This design was run with modified .lib files in place of the original ASAP7 PDK's. Gate delays, capacitances and power were changed (see the excerpt below), so these are not the results of the original ASAP7. The PDK's .lef, .gds and wire RC files are unchanged.

### config.mk
export PLATFORM = asap7
export DESIGN_NAME = lsu_mem_ctrl_flat
export DESIGN_NICKNAME = d
export VERILOG_FILES = /design/src/rtl/lsu_mem_ctrl_pkg.sv /design/src/rtl/lsu_mem_ctrl_if.sv /design/src/rtl/lsu_mem_ctrl_lane_align.sv /design/src/rtl/lsu_mem_ctrl.sv /design/src/flat_wrapper.sv
export SDC_FILE = /design/constraint.sdc
export NUM_CORES = 1
export LEC_CHECK = 0
export BUFFER_PORTS_ARGS = -buffer_cell BUFx4_ASAP7_75t_R
export CELL_PAD_IN_SITES_DETAIL_PLACEMENT = 2
export CELL_PAD_IN_SITES_GLOBAL_PLACEMENT = 2
export CORE_ASPECT_RATIO = 0.8
export CORE_UTILIZATION = 36
export CORNER = TC
export DETAILED_ROUTE_END_ITERATION = 7
export PLACE_DENSITY_LB_ADDON = 0.1
export SLEW_MARGIN = 20
export SYNTH_ARGS = -nofsm -noshare
export SYNTH_HDL_FRONTEND = slang
export SYNTH_SLANG_ARGS = --single-unit
export TC_NLDM_LIB_FILES = /design/modified/asap7sc7p5t_AO_RVT_TT_nldm_211120.lib /design/modified/asap7sc7p5t_INVBUF_RVT_TT_nldm_220122.lib /design/modified/asap7sc7p5t_OA_RVT_TT_nldm_211120.lib /design/modified/asap7sc7p5t_SIMPLE_RVT_TT_nldm_211120.lib /design/modified/asap7sc7p5t_SEQ_RVT_TT_nldm_220123.lib
export TNS_END_PERCENT = 20
### constraint.sdc
# times in ps, capacitances in fF
create_clock -name clk -period 2570 [get_ports clk]
set_input_delay 514 -clock clk [delete_from_list [all_inputs] [get_ports clk]]
set_output_delay 514 -clock clk [all_outputs]
set_load 1 [all_outputs]
### src/rtl/lsu_mem_ctrl_pkg.sv
// lsu_mem_ctrl_pkg: funct3 encodings and LSU state type, shared with the control unit.
package lsu_mem_ctrl_pkg;
   localparam logic [2:0] F3_LB  = 3'b000;
   localparam logic [2:0] F3_LH  = 3'b001;
   localparam logic [2:0] F3_LW  = 3'b010;
   localparam logic [2:0] F3_LBU = 3'b100;
   localparam logic [2:0] F3_LHU = 3'b101;
   localparam logic [2:0] F3_SB  = 3'b000;
   localparam logic [2:0] F3_SH  = 3'b001;
   localparam logic [2:0] F3_SW  = 3'b010;

   typedef enum logic [1:0] {IDLE, REQ, WAIT, DONE} lsu_state_e;

   function automatic logic f3_legal(input logic we, input logic [2:0] f3);
      return we ? (f3 < 3'b011) : (f3 != 3'b011 && f3 < 3'b110);
   endfunction
endpackage

### src/rtl/lsu_mem_ctrl_if.sv
// lsu_mem_ctrl_if: req/gnt/rvalid data-memory bus between the LSU and memory.
interface lsu_mem_ctrl_if;
   logic        req;
   logic        we;
   logic [31:0] addr;
   logic [3:0]  be;
   logic [31:0] wdata;
   logic        gnt;
   logic        rvalid;
   logic [31:0] rdata;

   modport master (output req, we, addr, be, wdata, input gnt, rvalid, rdata);
   modport slave  (input req, we, addr, be, wdata, output gnt, rvalid, rdata);
endinterface

### src/rtl/lsu_mem_ctrl_lane_align.sv
// lsu_mem_ctrl_lane_align: byte-lane steering for stores, extraction/extension for loads, alignment check.
module lsu_mem_ctrl_lane_align
   import lsu_mem_ctrl_pkg::*;
(
   input  logic        wren,
   input  logic [2:0]  funct3,
   input  logic [1:0]  addr_lo,
   input  logic [31:0] st_data,
   input  logic [2:0]  ld_funct3,
   input  logic [1:0]  ld_addr_lo,
   input  logic [31:0] rdata,
   output logic [3:0]  be,
   output logic [31:0] wdata,
   output logic [31:0] ld_data,
   output logic        bad
);
   logic [7:0]  b;
   logic [15:0] h;
   logic        sx;

   always_comb begin
      bad     = !f3_legal(wren, funct3) || (funct3[1:0] == 2'b01 && addr_lo[0]) ||
                (funct3[1:0] == 2'b10 && addr_lo != 2'b00);
      be      = funct3[1:0] == 2'b00 ? 4'b0001 << addr_lo :
                funct3[1:0] == 2'b01 ? (addr_lo[1] ? 4'b1100 : 4'b0011) : 4'b1111;
      wdata   = funct3[1:0] == 2'b00 ? {4{st_data[7:0]}} :
                funct3[1:0] == 2'b01 ? {2{st_data[15:0]}} : st_data;
      b       = rdata[{ld_addr_lo, 3'b000} +: 8];
      h       = ld_addr_lo[1] ? rdata[31:16] : rdata[15:0];
      sx      = !ld_funct3[2];
      ld_data = ld_funct3[1:0] == 2'b00 ? {{24{sx & b[7]}}, b} :
                ld_funct3[1:0] == 2'b01 ? {{16{sx & h[15]}}, h} : rdata;
   end
endmodule

### src/rtl/lsu_mem_ctrl.sv
// lsu_mem_ctrl: load/store unit FSM driving a req/gnt/rvalid data bus, stalling the core per access.
module lsu_mem_ctrl
   import lsu_mem_ctrl_pkg::*;
#(
   parameter int unsigned TIMEOUT_CYC = 64
)(
   input  logic                  clk,
   input  logic                  rst,
   input  logic                  req,
   input  logic                  wren,
   input  logic [2:0]            funct3,
   input  logic [31:0]           addr,
   input  logic [31:0]           st_data,
   output logic                  stall,
   output logic                  ld_vld,
   output logic [31:0]           ld_data,
   output logic                  misalign,
   output logic                  busfault,
   lsu_mem_ctrl_if.master        mem
);
   lsu_state_e  st, nxt;
   logic [7:0]  timer;
   logic        we_q;
   logic [2:0]  f3_q;
   logic [1:0]  lo_q;
   logic [29:0] word_q;
   logic [3:0]  be_q, be;
   logic [31:0] wd_q, wdata, ext;
   logic        bad, cap, tmo, timeout, accept;

   lsu_mem_ctrl_lane_align u_align (
      .wren       (wren),
      .funct3     (funct3),
      .addr_lo    (addr[1:0]),
      .st_data    (st_data),
      .ld_funct3  (f3_q),
      .ld_addr_lo (lo_q),
      .rdata      (mem.rdata),
      .be         (be),
      .wdata      (wdata),
      .ld_data    (ext),
      .bad        (bad)
   );

   assign timeout   = timer == 8'(TIMEOUT_CYC - 1);
   assign accept    = st == IDLE && req && !bad;
   // Reset also clears the combinational handshake outputs so the core is released at once.
   assign stall     = !rst && (st == IDLE ? req && !bad : st != DONE);
   assign misalign  = !rst && st == IDLE && req && bad;
   assign mem.req   = st == REQ;
   assign mem.we    = we_q;
   assign mem.addr  = {word_q, 2'b00};
   assign mem.be    = be_q;
   assign mem.wdata = wd_q;

   always_comb begin
      cap = !we_q && mem.rvalid && (st == WAIT || (st == REQ && mem.gnt));
      tmo = timeout && (st == WAIT ? !mem.rvalid : st == REQ && !mem.gnt);
      nxt = st == IDLE ? (accept ? REQ : IDLE) :
            st == DONE ? IDLE :
            cap || tmo || (st == REQ && mem.gnt && we_q) ? DONE :
            st == REQ && mem.gnt ? WAIT : st;
   end

   always_ff @(posedge clk or posedge rst) begin
      if (rst) begin
         st       <= IDLE;
         timer    <= '0;
         we_q     <= 1'b0;
         f3_q     <= '0;
         lo_q     <= '0;
         word_q   <= '0;
         be_q     <= '0;
         wd_q     <= '0;
         ld_vld   <= 1'b0;
         busfault <= 1'b0;
         ld_data  <= '0;
      end else begin
         st       <= nxt;
         timer    <= (st == REQ || st == WAIT) ? timer + 8'd1 : 8'd0;
         ld_vld   <= nxt == DONE && !we_q && !tmo;
         busfault <= tmo;
         if (cap)
            ld_data <= ext;
         else if (tmo)
            ld_data <= '0;
         if (accept) begin
            we_q   <= wren;
            f3_q   <= funct3;
            lo_q   <= addr[1:0];
            word_q <= addr[31:2];
            be_q   <= be;
            wd_q   <= wdata;
         end
      end
   end
endmodule

### src/flat_wrapper.sv
// flat-port wrapper written by rule: the top's interface ports become plain ports
module lsu_mem_ctrl_flat import lsu_mem_ctrl_pkg::*;
#(
   parameter int unsigned TIMEOUT_CYC = 64
)
  (clk, rst, req, wren, funct3, addr, st_data, stall, ld_vld, ld_data, misalign, busfault, mem_req, mem_we, mem_addr, mem_be, mem_wdata, mem_gnt, mem_rvalid, mem_rdata);
  lsu_mem_ctrl_if mem_i ();
  input  logic clk;
  input  logic rst;
  input  logic req;
  input  logic wren;
  input  logic [2:0] funct3;
  input  logic [31:0] addr;
  input  logic [31:0] st_data;
  output logic stall;
  output logic ld_vld;
  output logic [31:0] ld_data;
  output logic misalign;
  output logic busfault;
  output wire logic [$bits(mem_i.req)-1:0] mem_req;
  output wire logic [$bits(mem_i.we)-1:0] mem_we;
  output wire logic [$bits(mem_i.addr)-1:0] mem_addr;
  output wire logic [$bits(mem_i.be)-1:0] mem_be;
  output wire logic [$bits(mem_i.wdata)-1:0] mem_wdata;
  input wire logic [$bits(mem_i.gnt)-1:0] mem_gnt;
  input wire logic [$bits(mem_i.rvalid)-1:0] mem_rvalid;
  input wire logic [$bits(mem_i.rdata)-1:0] mem_rdata;
  assign mem_req = mem_i.req;
  assign mem_we = mem_i.we;
  assign mem_addr = mem_i.addr;
  assign mem_be = mem_i.be;
  assign mem_wdata = mem_i.wdata;
  assign mem_i.gnt = mem_gnt;
  assign mem_i.rvalid = mem_rvalid;
  assign mem_i.rdata = mem_rdata;
  lsu_mem_ctrl #(.TIMEOUT_CYC(TIMEOUT_CYC)) u_core (.clk(clk), .rst(rst), .req(req), .wren(wren), .funct3(funct3), .addr(addr), .st_data(st_data), .stall(stall), .ld_vld(ld_vld), .ld_data(ld_data), .misalign(misalign), .busfault(busfault), .mem(mem_i));
endmodule
### asap7_excerpts/config.mk
# From asap7/config.mk (excerpt)
# The design's config.mk overrides what is set with ?=.
export DONT_USE_CELLS          = *x1p*_ASAP7* *xp*_ASAP7*
export DONT_USE_CELLS          += SDF* ICG*
export IO_PLACER_H             ?= M4
export IO_PLACER_V             ?= M5
export PLACE_DENSITY ?= 0.60
export MIN_ROUTING_LAYER       ?= M2
export MIN_CLK_ROUTING_LAYER   ?= M4
export MAX_ROUTING_LAYER       ?= M7
### asap7_excerpts/tech.lef
# From asap7/lef/asap7_tech_1x_201209.lef (excerpt)
LAYER M1
  TYPE ROUTING ;
  DIRECTION VERTICAL ;
  PITCH 0.036 ;
  WIDTH 0.018 ;
END M1
LAYER M2
  TYPE ROUTING ;
  DIRECTION HORIZONTAL ;
  WIDTH 0.018 ;
  PITCH 0.045 0.036 ;
END M2
LAYER M3
  TYPE ROUTING ;
  DIRECTION VERTICAL ;
  PITCH 0.036 ;
  WIDTH 0.018 ;
END M3
LAYER M4
  TYPE ROUTING ;
  DIRECTION HORIZONTAL ;
  PITCH 0.048 ;
  WIDTH 0.024 ;
END M4
LAYER M5
  TYPE ROUTING ;
  DIRECTION VERTICAL ;
  PITCH 0.048 ;
  WIDTH 0.024 ;
END M5
LAYER M6
  TYPE ROUTING ;
  DIRECTION HORIZONTAL ;
  PITCH 0.064 ;
  WIDTH 0.032 ;
END M6
LAYER M7
  TYPE ROUTING ;
  DIRECTION VERTICAL ;
  PITCH 0.064 ;
  WIDTH 0.032 ;
  TYPE ROUTING ;
  DIRECTION VERTICAL ;
END M7
# From asap7/lef/asap7sc7p5t_28_R_1x_220121a.lef (excerpt)
SITE asap7sc7p5t
  CLASS CORE ;
  SIZE 0.054 BY 0.270 ;
END asap7sc7p5t
### asap7_excerpts/setRC.tcl
# From asap7/setRC.tcl (excerpt)
# Resistance in kohm and capacitance in fF, per um of wire. Final timing uses extracted values instead.
set_layer_rc -layer M2 -resistance 4.62311E-02 -capacitance 1.84542E-01
set_layer_rc -layer M3 -resistance 3.63251E-02 -capacitance 1.53955E-01
set_layer_rc -layer M4 -resistance 2.03083E-02 -capacitance 1.89434E-01
set_layer_rc -layer M5 -resistance 1.93005E-02 -capacitance 1.71593E-01
set_layer_rc -layer M6 -resistance 1.18619E-02 -capacitance 1.76146E-01
set_layer_rc -layer M7 -resistance 1.25311E-02 -capacitance 1.47030E-01
set_wire_rc -signal -resistance 3.23151E-02 -capacitance 1.73323E-01
set_wire_rc -clock -resistance 5.13971E-02 -capacitance 1.44549E-01
### asap7_excerpts/modified/cells.lib
/* modified .lib: these are not the original PDK's values */
/* An excerpt, not the whole library; the values are the modified ones that the flow read. Cells:
   for some kinds of gate, the type with the most total area after synthesis of run 1. It also
   covers part of the worst setup path after layout of run 1. Delay tables are given for some arcs
   of that path, cut to the rows and columns near its slews and loads. Further tables are examples,
   with their first few index points only. Units and nominal conditions, the same in each file, are
   given once. Other cells, attributes and tables are omitted. */
/* /design/modified/asap7sc7p5t_AO_RVT_TT_nldm_211120.lib (modified) */
library (asap7sc7p5t_AO_RVT_TT_nldm_211120) {
  delay_model : table_lookup;
  capacitive_load_unit (1,ff);
  leakage_power_unit : "1pW";
  time_unit : "1ps";
  voltage_unit : "1V";
  nom_voltage : 0.7;
  lu_table_template (delay_template_7x7_x1) {
    variable_1 : input_net_transition;
    variable_2 : total_output_net_capacitance;
  }
  power_lut_template (power_template_7x7_x1) {
    variable_1 : input_transition_time;
    variable_2 : total_output_net_capacitance;
  }
  cell (AO21x1_ASAP7_75t_R) {
    area : 0.08748;
    leakage_power () {
      value : 75.2265;
    }
    pin (Y) {
      direction : output;
      function : "(A1 * A2) + (B)";
      timing () {
        related_pin : "A1";
        timing_sense : positive_unate;
        timing_type : combinational;
        cell_rise (delay_template_7x7_x1) {
          index_1 ("5, 10, 20");
          index_2 ("0.72, 1.44");
          values ( \
            "11.7799, 14.092", \
            "12.5627, 14.8737", \
            "14.0005, 16.3139" \
          );
        }
      }
      internal_power () {
        related_pin : "B";
        when : "(!A1 * !A2)";
        rise_power (power_template_7x7_x1) {
          index_1 ("5, 10");
          index_2 ("0.72, 1.44, 2.88");
          values ( \
            "0.178897, 0.186073, 0.191948", \
            "0.171534, 0.178304, 0.184395" \
          );
        }
      }
    }
    pin (A1) {
      direction : input;
      capacitance : 0.728393;
    }
    pin (A2) {
      direction : input;
      capacitance : 0.746726;
    }
    pin (B) {
      direction : input;
      capacitance : 0.747665;
    }
  }
}
/* /design/modified/asap7sc7p5t_INVBUF_RVT_TT_nldm_220122.lib (modified) */
library (asap7sc7p5t_INVBUF_RVT_TT_nldm_211120) {
  lu_table_template (delay_template_7x7_x1) {
    variable_1 : input_net_transition;
    variable_2 : total_output_net_capacitance;
  }
  power_lut_template (power_template_7x7_x1) {
    variable_1 : input_transition_time;
    variable_2 : total_output_net_capacitance;
  }
  cell (BUFx2_ASAP7_75t_R) {
    area : 0.0729;
    leakage_power () {
      value : 87.3126;
    }
    pin (Y) {
      direction : output;
      function : "A";
    }
    pin (A) {
      direction : input;
      capacitance : 0.764019;
    }
  }
  cell (BUFx4_ASAP7_75t_R) {
    area : 0.10206;
    pin (Y) {
      direction : output;
      function : "A";
      timing () {
        related_pin : "A";
        timing_sense : positive_unate;
        timing_type : combinational;
        cell_rise (delay_template_7x7_x1) {
          index_1 ("10, 20");
          index_2 ("2.88, 5.76, 11.52");
          values ( \
            "22.1057, 25.5794, 31.1763", \
            "25.2101, 28.5233, 34.1898" \
          );
        }
        cell_fall (delay_template_7x7_x1) {
          index_1 ("5, 10");
          index_2 ("11.52, 23.04");
          values ( \
            "31.1626, 40.0732", \
            "32.5891, 41.5313" \
          );
        }
      }
    }
    pin (A) {
      direction : input;
      capacitance : 0.770414;
    }
  }
  cell (INVx1_ASAP7_75t_R) {
    area : 0.04374;
    leakage_power () {
      value : 35.8112;
    }
    pin (Y) {
      direction : output;
      function : "!A";
      timing () {
        related_pin : "A";
        timing_sense : negative_unate;
        timing_type : combinational;
        cell_rise (delay_template_7x7_x1) {
          index_1 ("5, 10");
          index_2 ("0.72, 1.44");
          values ( \
            "7.94322, 11.3174", \
            "10.0043, 13.3583" \
          );
        }
      }
      internal_power () {
        related_pin : "A";
        rise_power (power_template_7x7_x1) {
          index_1 ("5, 10");
          index_2 ("0.72, 1.44");
          values ( \
            "0.179932, 0.18464", \
            "0.172031, 0.176472" \
          );
        }
      }
    }
    pin (A) {
      direction : input;
      capacitance : 0.719116;
    }
  }
}
/* /design/modified/asap7sc7p5t_OA_RVT_TT_nldm_211120.lib (modified) */
library (asap7sc7p5t_OA_RVT_TT_nldm_211120) {
  lu_table_template (delay_template_7x7_x1) {
    variable_1 : input_net_transition;
    variable_2 : total_output_net_capacitance;
  }
  cell (OA21x2_ASAP7_75t_R) {
    area : 0.10206;
    leakage_power () {
      value : 104.915;
    }
    pin (Y) {
      direction : output;
      function : "(A1 * B) + (A2 * B)";
      timing () {
        related_pin : "A1";
        timing_sense : positive_unate;
        timing_type : combinational;
        cell_rise (delay_template_7x7_x1) {
          index_1 ("80, 160, 320");
          index_2 ("1.44, 2.88");
          values ( \
            "47.3011, 51.8957", \
            "59.9102, 64.7424", \
            "76.1188, 81.5607" \
          );
        }
      }
    }
    pin (A1) {
      direction : input;
      capacitance : 0.64898;
    }
    pin (A2) {
      direction : input;
      capacitance : 0.684322;
    }
    pin (B) {
      direction : input;
      capacitance : 0.670005;
    }
  }
}
/* /design/modified/asap7sc7p5t_SIMPLE_RVT_TT_nldm_211120.lib (modified) */
library (asap7sc7p5t_SIMPLE_RVT_TT_nldm_211120) {
  lu_table_template (delay_template_7x7_x1) {
    variable_1 : input_net_transition;
    variable_2 : total_output_net_capacitance;
  }
  cell (AND2x2_ASAP7_75t_R) {
    area : 0.08748;
    leakage_power () {
      value : 152.782;
    }
    pin (Y) {
      direction : output;
      function : "(A * B)";
      timing () {
        related_pin : "B";
        timing_sense : positive_unate;
        timing_type : combinational;
        cell_rise (delay_template_7x7_x1) {
          index_1 ("20, 40, 80");
          index_2 ("11.52, 23.04, 46.08");
          values ( \
            "51.1951, 76.9021, 128.059", \
            "57.0341, 82.749, 133.895", \
            "64.8299, 90.6679, 141.852" \
          );
        }
      }
    }
    pin (A) {
      direction : input;
      capacitance : 0.512326;
    }
    pin (B) {
      direction : input;
      capacitance : 0.557901;
    }
  }
  cell (NAND2x1_ASAP7_75t_R) {
    area : 0.08748;
    leakage_power () {
      value : 47.4425;
    }
    pin (Y) {
      direction : output;
      function : "(!A) + (!B)";
    }
    pin (A) {
      direction : input;
      capacitance : 0.950576;
    }
    pin (B) {
      direction : input;
      capacitance : 0.950718;
    }
  }
  cell (NAND2x2_ASAP7_75t_R) {
    area : 0.1458;
    pin (Y) {
      direction : output;
      function : "(!A) + (!B)";
      timing () {
        related_pin : "A";
        timing_sense : negative_unate;
        timing_type : combinational;
        cell_rise (delay_template_7x7_x1) {
          index_1 ("20, 40, 80");
          index_2 ("1.44, 2.88");
          values ( \
            "19.7141, 23.5494", \
            "26.6999, 31.8571", \
            "36.4178, 43.6984" \
          );
        }
      }
    }
    pin (A) {
      direction : input;
      capacitance : 1.84517;
    }
    pin (B) {
      direction : input;
      capacitance : 1.95794;
    }
  }
  cell (NOR2x1_ASAP7_75t_R) {
    area : 0.08748;
    leakage_power () {
      value : 50.8789;
    }
    pin (Y) {
      direction : output;
      function : "(!A * !B)";
      timing () {
        related_pin : "A";
        timing_sense : negative_unate;
        timing_type : combinational;
        cell_rise (delay_template_7x7_x1) {
          index_1 ("5, 10, 20");
          index_2 ("0.72, 1.44");
          values ( \
            "8.26157, 10.759", \
            "9.60001, 12.1172", \
            "11.7251, 14.526" \
          );
        }
      }
    }
    pin (A) {
      direction : input;
      capacitance : 1.43194;
    }
    pin (B) {
      direction : input;
      capacitance : 1.45457;
    }
  }
  cell (OR2x2_ASAP7_75t_R) {
    area : 0.08748;
    leakage_power () {
      value : 76.5949;
    }
    pin (Y) {
      direction : output;
      function : "(A) + (B)";
    }
    pin (A) {
      direction : input;
      capacitance : 0.633396;
    }
    pin (B) {
      direction : input;
      capacitance : 0.650955;
    }
  }
  cell (OR4x1_ASAP7_75t_R) {
    area : 0.10206;
    pin (Y) {
      direction : output;
      function : "(A) + (B) + (C) + (D)";
      timing () {
        related_pin : "C";
        timing_sense : positive_unate;
        timing_type : combinational;
        cell_fall (delay_template_7x7_x1) {
          index_1 ("10, 20, 40");
          index_2 ("0.72, 1.44, 2.88");
          values ( \
            "40.7243, 45.2021, 52.4696", \
            "42.9481, 47.4426, 54.6904", \
            "47.1922, 51.6723, 58.9083" \
          );
        }
      }
    }
    pin (A) {
      direction : input;
      capacitance : 0.745219;
    }
    pin (B) {
      direction : input;
      capacitance : 0.689819;
    }
    pin (C) {
      direction : input;
      capacitance : 0.684721;
    }
    pin (D) {
      direction : input;
      capacitance : 0.70904;
    }
  }
  cell (TIEHIx1_ASAP7_75t_R) {
    area : 0.04374;
    leakage_power () {
      value : 0.613783;
    }
    pin (H) {
      direction : output;
      function : "1";
    }
  }
  cell (XOR2x2_ASAP7_75t_R) {
    area : 0.16038;
    leakage_power () {
      value : 117.255;
    }
    pin (Y) {
      direction : output;
      function : "(A * !B) + (!A * B)";
      timing () {
        related_pin : "A";
        timing_sense : positive_unate;
        timing_type : combinational;
        when : "!B";
        cell_rise (delay_template_7x7_x1) {
          index_1 ("5, 10");
          index_2 ("1.44, 2.88");
          values ( \
            "23.9652, 28.0296", \
            "25.2202, 29.2818" \
          );
        }
      }
    }
    pin (A) {
      direction : input;
      capacitance : 1.16946;
    }
    pin (B) {
      direction : input;
      capacitance : 1.23448;
    }
  }
}
/* /design/modified/asap7sc7p5t_SEQ_RVT_TT_nldm_220123.lib (modified) */
library (asap7sc7p5t_SEQ_RVT_TT_nldm_220123) {
  lu_table_template (delay_template_7x7) {
    variable_1 : input_net_transition;
    variable_2 : total_output_net_capacitance;
  }
  power_lut_template (passive_power_template_7x1) {
    variable_1 : input_transition_time;
  }
  cell (DFFASRHQNx1_ASAP7_75t_R) {
    area : 0.37908;
    leakage_power () {
      value : 311.639;
    }
    pin (QN) {
      direction : output;
      function : "IQN";
      timing () {
        related_pin : "CLK";
        timing_sense : non_unate;
        timing_type : rising_edge;
        cell_rise (delay_template_7x7) {
          index_1 ("5, 10");
          index_2 ("0.72, 1.44");
          values ( \
            "37.9516, 41.7897", \
            "39.2279, 43.0647" \
          );
        }
      }
    }
    pin (CLK) {
      direction : input;
      capacitance : 0.476786;
      internal_power () {
        when : "(!D * !RESETN * !SETN * !QN)";
        rise_power (passive_power_template_7x1) {
          index_1 ("5, 10, 20");
          values ( \
            "0.301726, 0.298442, 0.292928" \
          );
        }
      }
    }
    pin (D) {
      direction : input;
      capacitance : 0.578529;
    }
    pin (RESETN) {
      direction : input;
      capacitance : 0.761984;
    }
    pin (SETN) {
      direction : input;
      capacitance : 1.11183;
    }
    ff (IQN,IQNN) {
      clear : "!SETN";
      clocked_on : "CLK";
      next_state : "!D";
      preset : "!RESETN";
    }
  }
}
(results with the modified .lib)
# Cells and area after synthesis of run 1, for the excerpt's cell types
[synth_cells_by_type] lib_cell="DFFASRHQNx1" count=116 area_um2=43.973
[synth_cells_by_type] lib_cell="AO21x1" count=70 area_um2=6.124
[synth_cells_by_type] lib_cell="INVx1" count=137 area_um2=5.992
[synth_cells_by_type] lib_cell="OA21x2" count=58 area_um2=5.919
[synth_cells_by_type] lib_cell="AND2x2" count=35 area_um2=3.062
[synth_cells_by_type] lib_cell="BUFx2" count=42 area_um2=3.062
[synth_cells_by_type] lib_cell="NAND2x1" count=29 area_um2=2.537
[synth_cells_by_type] lib_cell="OR2x2" count=19 area_um2=1.662
[synth_cells_by_type] lib_cell="XOR2x2" count=3 area_um2=0.481
[synth_cells_by_type] lib_cell="NOR2x1" count=4 area_um2=0.350
[synth_cells_by_type] lib_cell="NAND2x2" count=2 area_um2=0.292
[synth_cells_by_type] lib_cell="OR4x1" count=2 area_um2=0.204
[synth_cells_by_type] lib_cell="TIEHIx1" count=1 area_um2=0.044
[synth_cells_by_type] lib_cell="other types (15)" count=150 area_um2=17.642
[synth_cells_by_type] lib_cell="all cells" count=668 area_um2=91.344

# Slew, load and delay along the final worst setup path of run 1
# Extracted parasitics: loads include the wires, and delays are computed at the effective capacitance, not at the whole load.
[layout_launch] path_kind="input-to-output" port_arrival_ps=514.0
[layout_path_arcs] lib_cell="BUFx4" pins="A -> Y" edge_in_out="fall -> fall" wire_delay_in_ps=0.1 input_transition_ps=0.3 load_cap_fF=18.57 arc_delay_ps=33.2 t_out_ps=547.3
[layout_path_arcs] lib_cell="OR4x1" pins="C -> Y" edge_in_out="fall -> fall" wire_delay_in_ps=3.3 input_transition_ps=38.9 load_cap_fF=2.52 arc_delay_ps=56.8 t_out_ps=607.4
[layout_path_arcs] lib_cell="NAND2x2" pins="A -> Y" edge_in_out="fall -> rise" wire_delay_in_ps=0.1 input_transition_ps=29.8 load_cap_fF=1.67 arc_delay_ps=23.8 t_out_ps=631.3
[layout_path_arcs] lib_cell="AND2x2" pins="B -> Y" edge_in_out="rise -> rise" wire_delay_in_ps=0.1 input_transition_ps=23.6 load_cap_fF=20.79 arc_delay_ps=68.4 t_out_ps=699.7
[layout_path_arcs] lib_cell="OA21x2" pins="A1 -> Y" edge_in_out="rise -> rise" wire_delay_in_ps=1.4 input_transition_ps=117.0 load_cap_fF=0.92 arc_delay_ps=51.4 t_out_ps=752.6
[layout_path_arcs] lib_cell="BUFx4" pins="A -> Y" edge_in_out="rise -> rise" wire_delay_in_ps=0.1 input_transition_ps=15.6 load_cap_fF=1.58 arc_delay_ps=22.3 t_out_ps=774.9
[layout_path_end] t_arrival_ps=775.2 required_ps=2056.0 slack_ps=1280.8

(results with the modified .lib)
==> impl_metrics.yaml, run 1 <==
outcome:
  status: "completed"
synth:
  synthesis.area_um2: 91.3
  synth.avg_cell_area_um2: 0.137
  ys_top_cells_by_area: "DFFASRHQNx1, AO21x1, INVx1"
  synth-seq-cells: 116
  syn_inst: 668
  ys_types: 28
  netlist.area_leader.share_pct: 48.1
  ys.warnings.count: 1
  yosysTopAreaCell: "DFFASRHQNx1"
  yosysSeqAreaShare_pct: 48.1
worst_setup_path:
  r2r.worst_path.cells: 5
  endpoint_kind: "output port"
  reg2reg_from: "u_core.lo_q[1]"
  worst_setup_path_start_kind: "primary input"
  r2r_setup_slack_ps: 2185
  reg2reg_to: "u_core.ld_data[28]"
  critical_path_class: "in2out"
  critical_path_required_ps: 2056
  path_max_fanout: 29
  arrival_ps: 775
sta:
  finalHoldViolations: 0
  rsz0062_at_grt: "false"
  worstMarginPinSlew_ps: 229
  setup_tns_ps: 0
  setup_violations: 0
  finalMaxSlewViolations: 0
  whs_ps: 42.8
  max_clock_freq_mhz: 776
  min_period_ps: 1289
  post-route-period-util_pct: 50.2
  clock_skew_ps: 6.34
  relSlewSlack_pct: 28.6
clocking:
  cts-htree-levels: 4
  cts_resized: 0
  tritoncts: "built"
  numClockSinks: 116
  root_buffer: "BUFx4"
  cts_setup_buffers: 0
  cts_buffers: 17
  cts.reportedPaths.clkPinSlew_ps: 14
  clk_latency_ps: 83
  cts_buffer_depth: 2
  ctsHoldBuffers: 0
final_layout:
  seqCellArea_um2: 44.0
  area_growth_pct: 34.4
  fin_nets: 1074
  multi_input_area_um2: 37.6
  drive_gt1_share_pct: 40.9
  diodes: 0
  nFillCells: 1665
grt:
  groute.usage.overall_pct: 10.2
  overflow: 0
  grt_pass1_wl_um: 4100
  grt_pass1_vias: 7560
  grt_max_degree: 85
power:
  leakagePower_nw: 67.6
  p_per_area_nw_per_um2: 2920
  vdd_drop_max_uv: 834
detailed_routing:
  first_iter_violations: 209
  drtPass1Iterations: 4
  wl_per_cell_um: 2.47
  antenna_left: 0
  wirelength_um: 2680
  num_vias: 7583
  routed_via_density: 6.98
  drc: 0
floorplan:
  die_h_um: 16.2
  initial_core_util_pct: 36.6
  dieArea_um2: 322
  coreArea_um2: 249
  num_io_pins: 211
  row_count: 52
  die_x_um: 19.8
worst_hold_path:
  hp-start: "u_core.mem.wdata[16]"
  min_to: "u_core.mem.wdata[16]"
  holdPathStages: 1
  hp-class: "reg2reg"
placement:
  dpl.hpwl_um: 2000
  gp_congestion: 0.562
  portBuffers: 208
job:
  cap_violations: 0
[worst max-delay path, cell delays in order]
cell and delay, ps:
BUFx4 33, OR4x1 57, NAND2x2 24, AND2x2 68
OA21x2 51, BUFx4 22
[worst max path at each step]
stage	end	startpoint	depth (start not counted)	slack, ps
floorplan	misalign	rst	2	994
global placement	stall	funct3[0]	6	1281
detailed placement	stall	funct3[0]	6	1281
CTS	stall	funct3[0]	6	1280
global route	stall	funct3[0]	6	1270
finish	stall	funct3[0]	6	1281
[layer usage]
layer,routed length [µm],share of wire (%),global-route usage (%)
M3,1260,47,19.8
M7,0,0,0
M4,276,10,4.26
M2,1040,39,23.0
M5,106,4.0,3.00
M6,0,0,0
[through the flow]
stage                     instances  power (mW)  worst slack (ps)  util (%)  cell area (µm²)
after floorplan                 784       0.236               994         -             96.4
after global placement         1053       0.291              1281      47.1              118
after detailed placement       1054       0.294              1281      47.2              118
after CTS                      1086       0.360              1280      49.2              123
after global routing           1086       0.370              1270      49.2              123
final                          1086       0.358              1281      49.2              123
[cells by family after synthesis]
group / share of synthesized area [%]
other: 0.0958
AND/OR/NAND/NOR: 11.9
AO/OA/AOI/OAI: 28.5
flip-flops: 48.1
XOR/XNOR: 0.702
buffers and inverters: 10.6
[synth_stat cells]
cell         number
INVx1           137
DFFASRHQNx1     116
AO21x1           70
OA21x2           58
BUFx2            42
OA211x2          36
AND2x2           35
AO221x1          33
NAND2x1          29
OR2x2            19
OR3x1            17
AOI21x1          14
AND3x1           12
AO32x1            9
OAI21x1           9
AO22x1            8
NOR2x1            4
BUFx3             3
XOR2x2            3
AND4x1            2
BUFx6f            2
INVx2             2
NAND2x2           2
OR4x1             2
AO211x2           1
TIEHIx1           1
TIELOx1           1
XNOR2x2           1
[state kept, by name, summed over array words and instances, names as in the netlist]
register,flops
u_core.lo_q,2
u_core.word_q,30
u_core.ld_data,32
u_core.timer,8
u_core.mem.we,1
u_core.st,2
u_core.ld_vld,1
u_core.mem.be,4
u_core.mem.wdata,32
u_core.f3_q,3
u_core.busfault,1
[power by group]
group          leakage [nW]  switching, mW  internal (mW)
Clock                  4.75         0.0282         0.0379
Sequential             22.1         0.0181         0.0991
Combinational          40.7         0.0659          0.109
Total                  67.6          0.112          0.246
[layout by cell type, fill, tap and decap left out]
cell	netlist	final
NOR2x1	4	4
AND3x1	12	12
BUFx4	0	209
AOI21x1	14	14
XNOR2x2	1	1
AO22x1	8	8
DFFASRHQNx1	116	116
OA21x2	58	58
AO32x1	9	9
BUFx16f	0	2
INVx4	0	8
INVx1	137	137
INVx2	2	2
OR4x1	2	2
NAND2x1	29	29
XOR2x2	3	3
TIELOx1	1	2
AND4x1	2	2
OR2x2	19	19
AND2x2	35	35
BUFx10	0	16
INVx3	0	3
AO221x1	33	33
AO21x1	70	70
AO211x2	1	1
NAND2x2	2	2
BUFx4f	0	1
OR3x1	17	17
TIEHIx1	1	116
OAI21x1	9	9
BUFx3	3	3
INVx6	0	1
OA211x2	36	36
BUFx6f	2	2
[area by class of cell]
class,instances,share of cell area [%]
inverters,139,5.01
tie cells,118,4.20
clock buffers,20,3.36
clock inverters,12,0.808
well taps,104,2.47
flip-flops and latches,116,35.8
multi-input cells,364,30.6
repair buffers,213,17.7
No activity file was read; power rests on OpenSTA's default activity.
==> inputs of run 2 (changes only) <==
- CORE_UTILIZATION: 36 -> 34
- clock period: 2570 -> 1340 ps (I/O delays scaled with it)
(results with the modified .lib)
==> run 2 against run 1 <==
  * Critical path depth stayed put
  * Global-route usage is 0.61 points lower
  * Sequential cell count stayed put
  * Cell area is 0.12% lower
  * Critical endpoint unchanged
  * Clock power is 80% higher
  * Via count is 0.17% lower
==> impl_metrics.yaml, run 2 (synthesis gave the netlist of run 1 again) <==
final_layout:
  drive_gt1_share_pct: 41.0
  diodes: 0
  nFillCells: 1754
  seqCellArea_um2: 44.0
  fin_nets: 1075
  layout_common_cells: "BUFx4, INVx1, DFFASRHQNx1, TIEHIx1, AO21x1"
  layout_commonest_cell: "BUFx4"
  fin_area_um2: 123
  finalNonFillerCells: 1091
  area_growth_pct: 34.3
  multi_input_area_um2: 37.6
power:
  vdd_drop_max_uv: 1220
  finalPower_uw: 678
  p_per_area_nw_per_um2: 5530
  leakagePower_nw: 67.3
worst_setup_path:
  r2r_setup_slack_ps: 895
  max_stage_delay_ps: 70
  path_common_cell: "BUFx4"
  worst_setup_path_start_kind: "primary input"
  crit_slowest_cell: "AND2x2"
  critical_path_required_ps: 1072
  arrival_ps: 535
  crit_chain: "BUFx4 -> OR4x1 -> NAND2x2 -> AND2x2 -> OA21x2 -> BUFx4"
  endpoint_kind: "output port"
  critical_path_class: "in2out"
  path_max_fanout: 29
sta:
  whs_ps: 43.4
  min_period_ps: 803
  clock_skew_ps: 5.49
  setup_tns_ps: 0
  relSlewSlack_pct: 31.5
  setup_violations: 0
  finalHoldViolations: 0
  finalMaxSlewViolations: 0
  max_clock_freq_mhz: 1250
  rsz0062_at_grt: "false"
  post-route-period-util_pct: 59.9
  worstMarginPinSlew_ps: 219
clocking:
  cts-htree-levels: 4
  ctsHoldBuffers: 0
  cts_buffer_depth: 2
  cts_resized: 0
  clk_latency_ps: 82
  cts.reportedPaths.clkPinSlew_ps: 13
  tritoncts: "built"
  root_buffer: "BUFx4"
  cts_buffers: 17
  numClockSinks: 116
  cts_setup_buffers: 0
detailed_routing:
  antenna_left: 0
  drtPass1Iterations: 4
  num_vias: 7570
  wirelength_um: 2660
  routed-wl-m3_um: 1250
  drc: 0
  wl_per_cell_um: 2.44
  first_iter_violations: 205
  m4_length_um: 240
  routed.top_layer: "M5"
  routed_via_density: 6.94
  drt-m2-wl_um: 1070
floorplan:
  row_count: 54
  num_io_pins: 211
  initial_core_util_pct: 34.3
  die_x_um: 20.3
  die_h_um: 16.7
  dieArea_um2: 339
  coreArea_um2: 266
grt:
  overflow: 0
  grt_max_degree: 70
  grt_pass1_wl_um: 4080
  groute.usage.overall_pct: 9.56
  grt_pass1_vias: 7593
placement:
  dpl.hpwl_um: 2000
  portBuffers: 208
  placed_area_um2: 118
  dp_cells: 1059
  gp_congestion: 0.570
worst_hold_path:
  hp-class: "reg2reg"
outcome:
  status: "completed"
job:
  cap_violations: 0
-- run 2: changes by cell type in the layout (fill, tap and decap cells not counted), sizes merged --
cell  previous run  this run
BUF            233       236
INV            151       149
-- run 2: path summary, 6_finish.rpt --
check | from | endpoint | depth (start not counted)
max in group asynchronous | rst | u_core.mem.wdata[11] | 3
max | funct3[0] | stall | 6
min | u_core.mem.wdata[23] | u_core.mem.wdata[23] | 1
max reg2reg | u_core.st[1] | u_core.mem.be[2] | 6
min in group asynchronous | rst | u_core.word_q[6] | 2
min reg2reg | u_core.mem.wdata[23] | u_core.mem.wdata[23] | 1
-- run 2: final cells by class --
cell class | count | area share (%)
flip-flops and latches | 116 | 35.9
multi-input cells | 364 | 30.6
repair buffers | 214 | 17.8
inverters | 139 | 5.02
tie cells | 118 | 4.21
clock buffers | 22 | 3.22
well taps | 108 | 2.57
clock inverters | 10 | 0.666
-- run 2: report_power, final --
group / internal (mW) / switching, mW
registers: 0.190 / 0.0343
logic: 0.208 / 0.126
clock network: 0.0672 / 0.0519
total: 0.466 / 0.212
-- run 2: critical path, delay by kind of cell --
kind / cells / cell delay, ps
AOI/OAI and AO/OA: 1 / 52
buffers and inverters: 2 / 56
and+or+nand+nor: 3 / 152
-- run 2: per-layer routing --
| layer | vias to the layer above | GRT usage, % |
|---|---|---|
| M1 | 2717 | - |
| M2 | 4278 | 21.8 |
| M3 | 440 | 18.5 |
| M4 | 135 | 3.68 |
| M5 | 0 | 2.93 |
| M6 | 0 | 0 |
| M7 | - | 0 |
-- run 2: metrics by stage --
| step | utilization [%] | setup WS, ps |
|---|---|---|
| final | 46.1 | 537 |
| after CTS | 46.1 | 534 |
| after global routing | 46.1 | 526 |
| after global placement | 44.2 | 537 |
| after floorplan | - | 256 |
| after detailed placement | 44.3 | 535 |
==> inputs of run 3 (changes only) <==
- clock period: 1340 -> 800 ps (I/O delays scaled with it)
(results with the modified .lib)
==> run 3 against run 2 <==
  * Count of clock-buffer cells in the layout is 2 higher
  * Sequential power is 68% higher
  * Clock skew is 0.69 ps higher
  * Critical path type unchanged
==> impl_metrics.yaml, run 3 (synthesis gave the netlist of run 1 again) <==
worst_setup_path:
  arrival_ps: 454
  path_max_fanout: 29
  endpoint_kind: "output port"
  critical_path_class: "in2out"
  crit_chain: "BUFx4 -> AND3x1 -> AND2x2 -> OA21x2 -> BUFx4"
  reg2reg_from: "u_core.st[1]"
  critical_path_required_ps: 640
  max_stage_delay_ps: 107
  reg2reg_to: "u_core.mem.wdata[14]"
  r2r.worst_path.cells: 5
  crit_slowest_cell: "AND3x1"
  r2r_setup_slack_ps: 421
  path_common_cell: "BUFx4"
  worst_setup_path_start_kind: "primary input"
sta:
  clock_skew_ps: 6.18
  setup_violations: 0
  finalMaxSlewViolations: 0
  worstMarginPinSlew_ps: 235
  relSlewSlack_pct: 26.5
  max_clock_freq_mhz: 1630
  whs_ps: 43.3
  min_period_ps: 614
  setup_tns_ps: 0
  post-route-period-util_pct: 76.7
  finalHoldViolations: 0
  rsz0062_at_grt: "false"
final_layout:
  final_util_pct: 46.1
  layout_commonest_cell: "BUFx4"
  drive_gt1_share_pct: 40.9
  nFillCells: 1713
  fin_nets: 1076
  multi_input_area_um2: 37.6
  layout_common_cells: "BUFx4, INVx1, DFFASRHQNx1, TIEHIx1, AO21x1"
  finalNonFillerCells: 1091
  seqCellArea_um2: 44.0
  area_growth_pct: 34.4
  diodes: 0
floorplan:
  die_h_um: 16.7
  num_io_pins: 211
  row_count: 54
  dieArea_um2: 339
  coreArea_um2: 266
  initial_core_util_pct: 34.3
  die_x_um: 20.3
power:
  vdd_drop_max_uv: 2430
  leakagePower_nw: 67.5
  p_per_area_nw_per_um2: 9240
worst_hold_path:
  hp-start: "u_core.mem.wdata[20]"
  holdPathStages: 1
  hp-class: "reg2reg"
  min_to: "u_core.mem.wdata[20]"
grt:
  grt_max_degree: 70
  grt_pass1_wl_um: 4130
  groute.usage.overall_pct: 9.66
  grt_pass1_vias: 7558
  overflow: 0
detailed_routing:
  first_iter_violations: 215
  wirelength_um: 2690
  num_vias: 7506
  drc: 0
  drtPass1Iterations: 4
  routed_via_density: 6.88
  antenna_left: 0
  wl_per_cell_um: 2.47
clocking:
  cts_buffers: 17
  cts_buffer_depth: 2
  cts_setup_buffers: 0
  tritoncts: "built"
  clk_latency_ps: 82
  ctsHoldBuffers: 0
  numClockSinks: 116
  cts.reportedPaths.clkPinSlew_ps: 13
  cts_resized: 0
  cts-htree-levels: 4
  root_buffer: "BUFx4"
job:
  cap_violations: 0
placement:
  dpl.hpwl_um: 2040
  portBuffers: 208
  dp_cells: 1058
  gp_congestion: 0.554
outcome:
  status: "completed"
==> run 3: changes by cell type in the layout (fill, tap and decap cells not counted), sizes merged <==
cell and delta:
BUF +3, INV -3
==> run 3: final cells by class <==
type	instances	share of cell area, %
clock buffer	24	3.41
clock inverter	7	0.392
inverter	139	5.01
multi-input combinational	364	30.6
sequential	116	35.8
tap	108	2.57
tie	118	4.21
timing repair buffer	215	18.0
==> run 3: metal layers <==
layer | routed length (µm) | GRT usage, %
M7 | 0 | 0
M3 | 1290 | 19.2
M5 | 96 | 2.64
M4 | 252 | 3.74
M2 | 1050 | 21.8
M6 | 0 | 0
==> run 3: worst max-delay path, delay by kind of cell <==
family	cells	cell delay [ps]
compound gates	1	51
buf+inv	2	41
simple gates	2	196
==> run 3: worst max-delay path by stage <==
stage	from	end	slack, ps	depth (start not counted)
floorplan	rst	misalign	182	2
detailed placement	req	stall	186	5
CTS	req	stall	186	5
global route	req	stall	176	5
finish	req	stall	186	5
global placement	req	stall	191	5
==> run 3: power by group <==
part	switching, mW	total, mW	internal (mW)
sequential	0.0582	0.377	0.319
combinational	0.212	0.561	0.350
clock	0.0818	0.195	0.113
==> run 3: per-stage QoR <==
step | cell area (µm²) | power, mW | setup WS, ps
6_report | 123 | 1.13 | 186
3_5_place_dp | 118 | 0.945 | 186
5_1_grt | 123 | 1.17 | 176
4_1_cts | 122 | 1.14 | 186
3_3_place_gp | 118 | 0.935 | 191
2_1_floorplan | 96.4 | 0.756 | 182
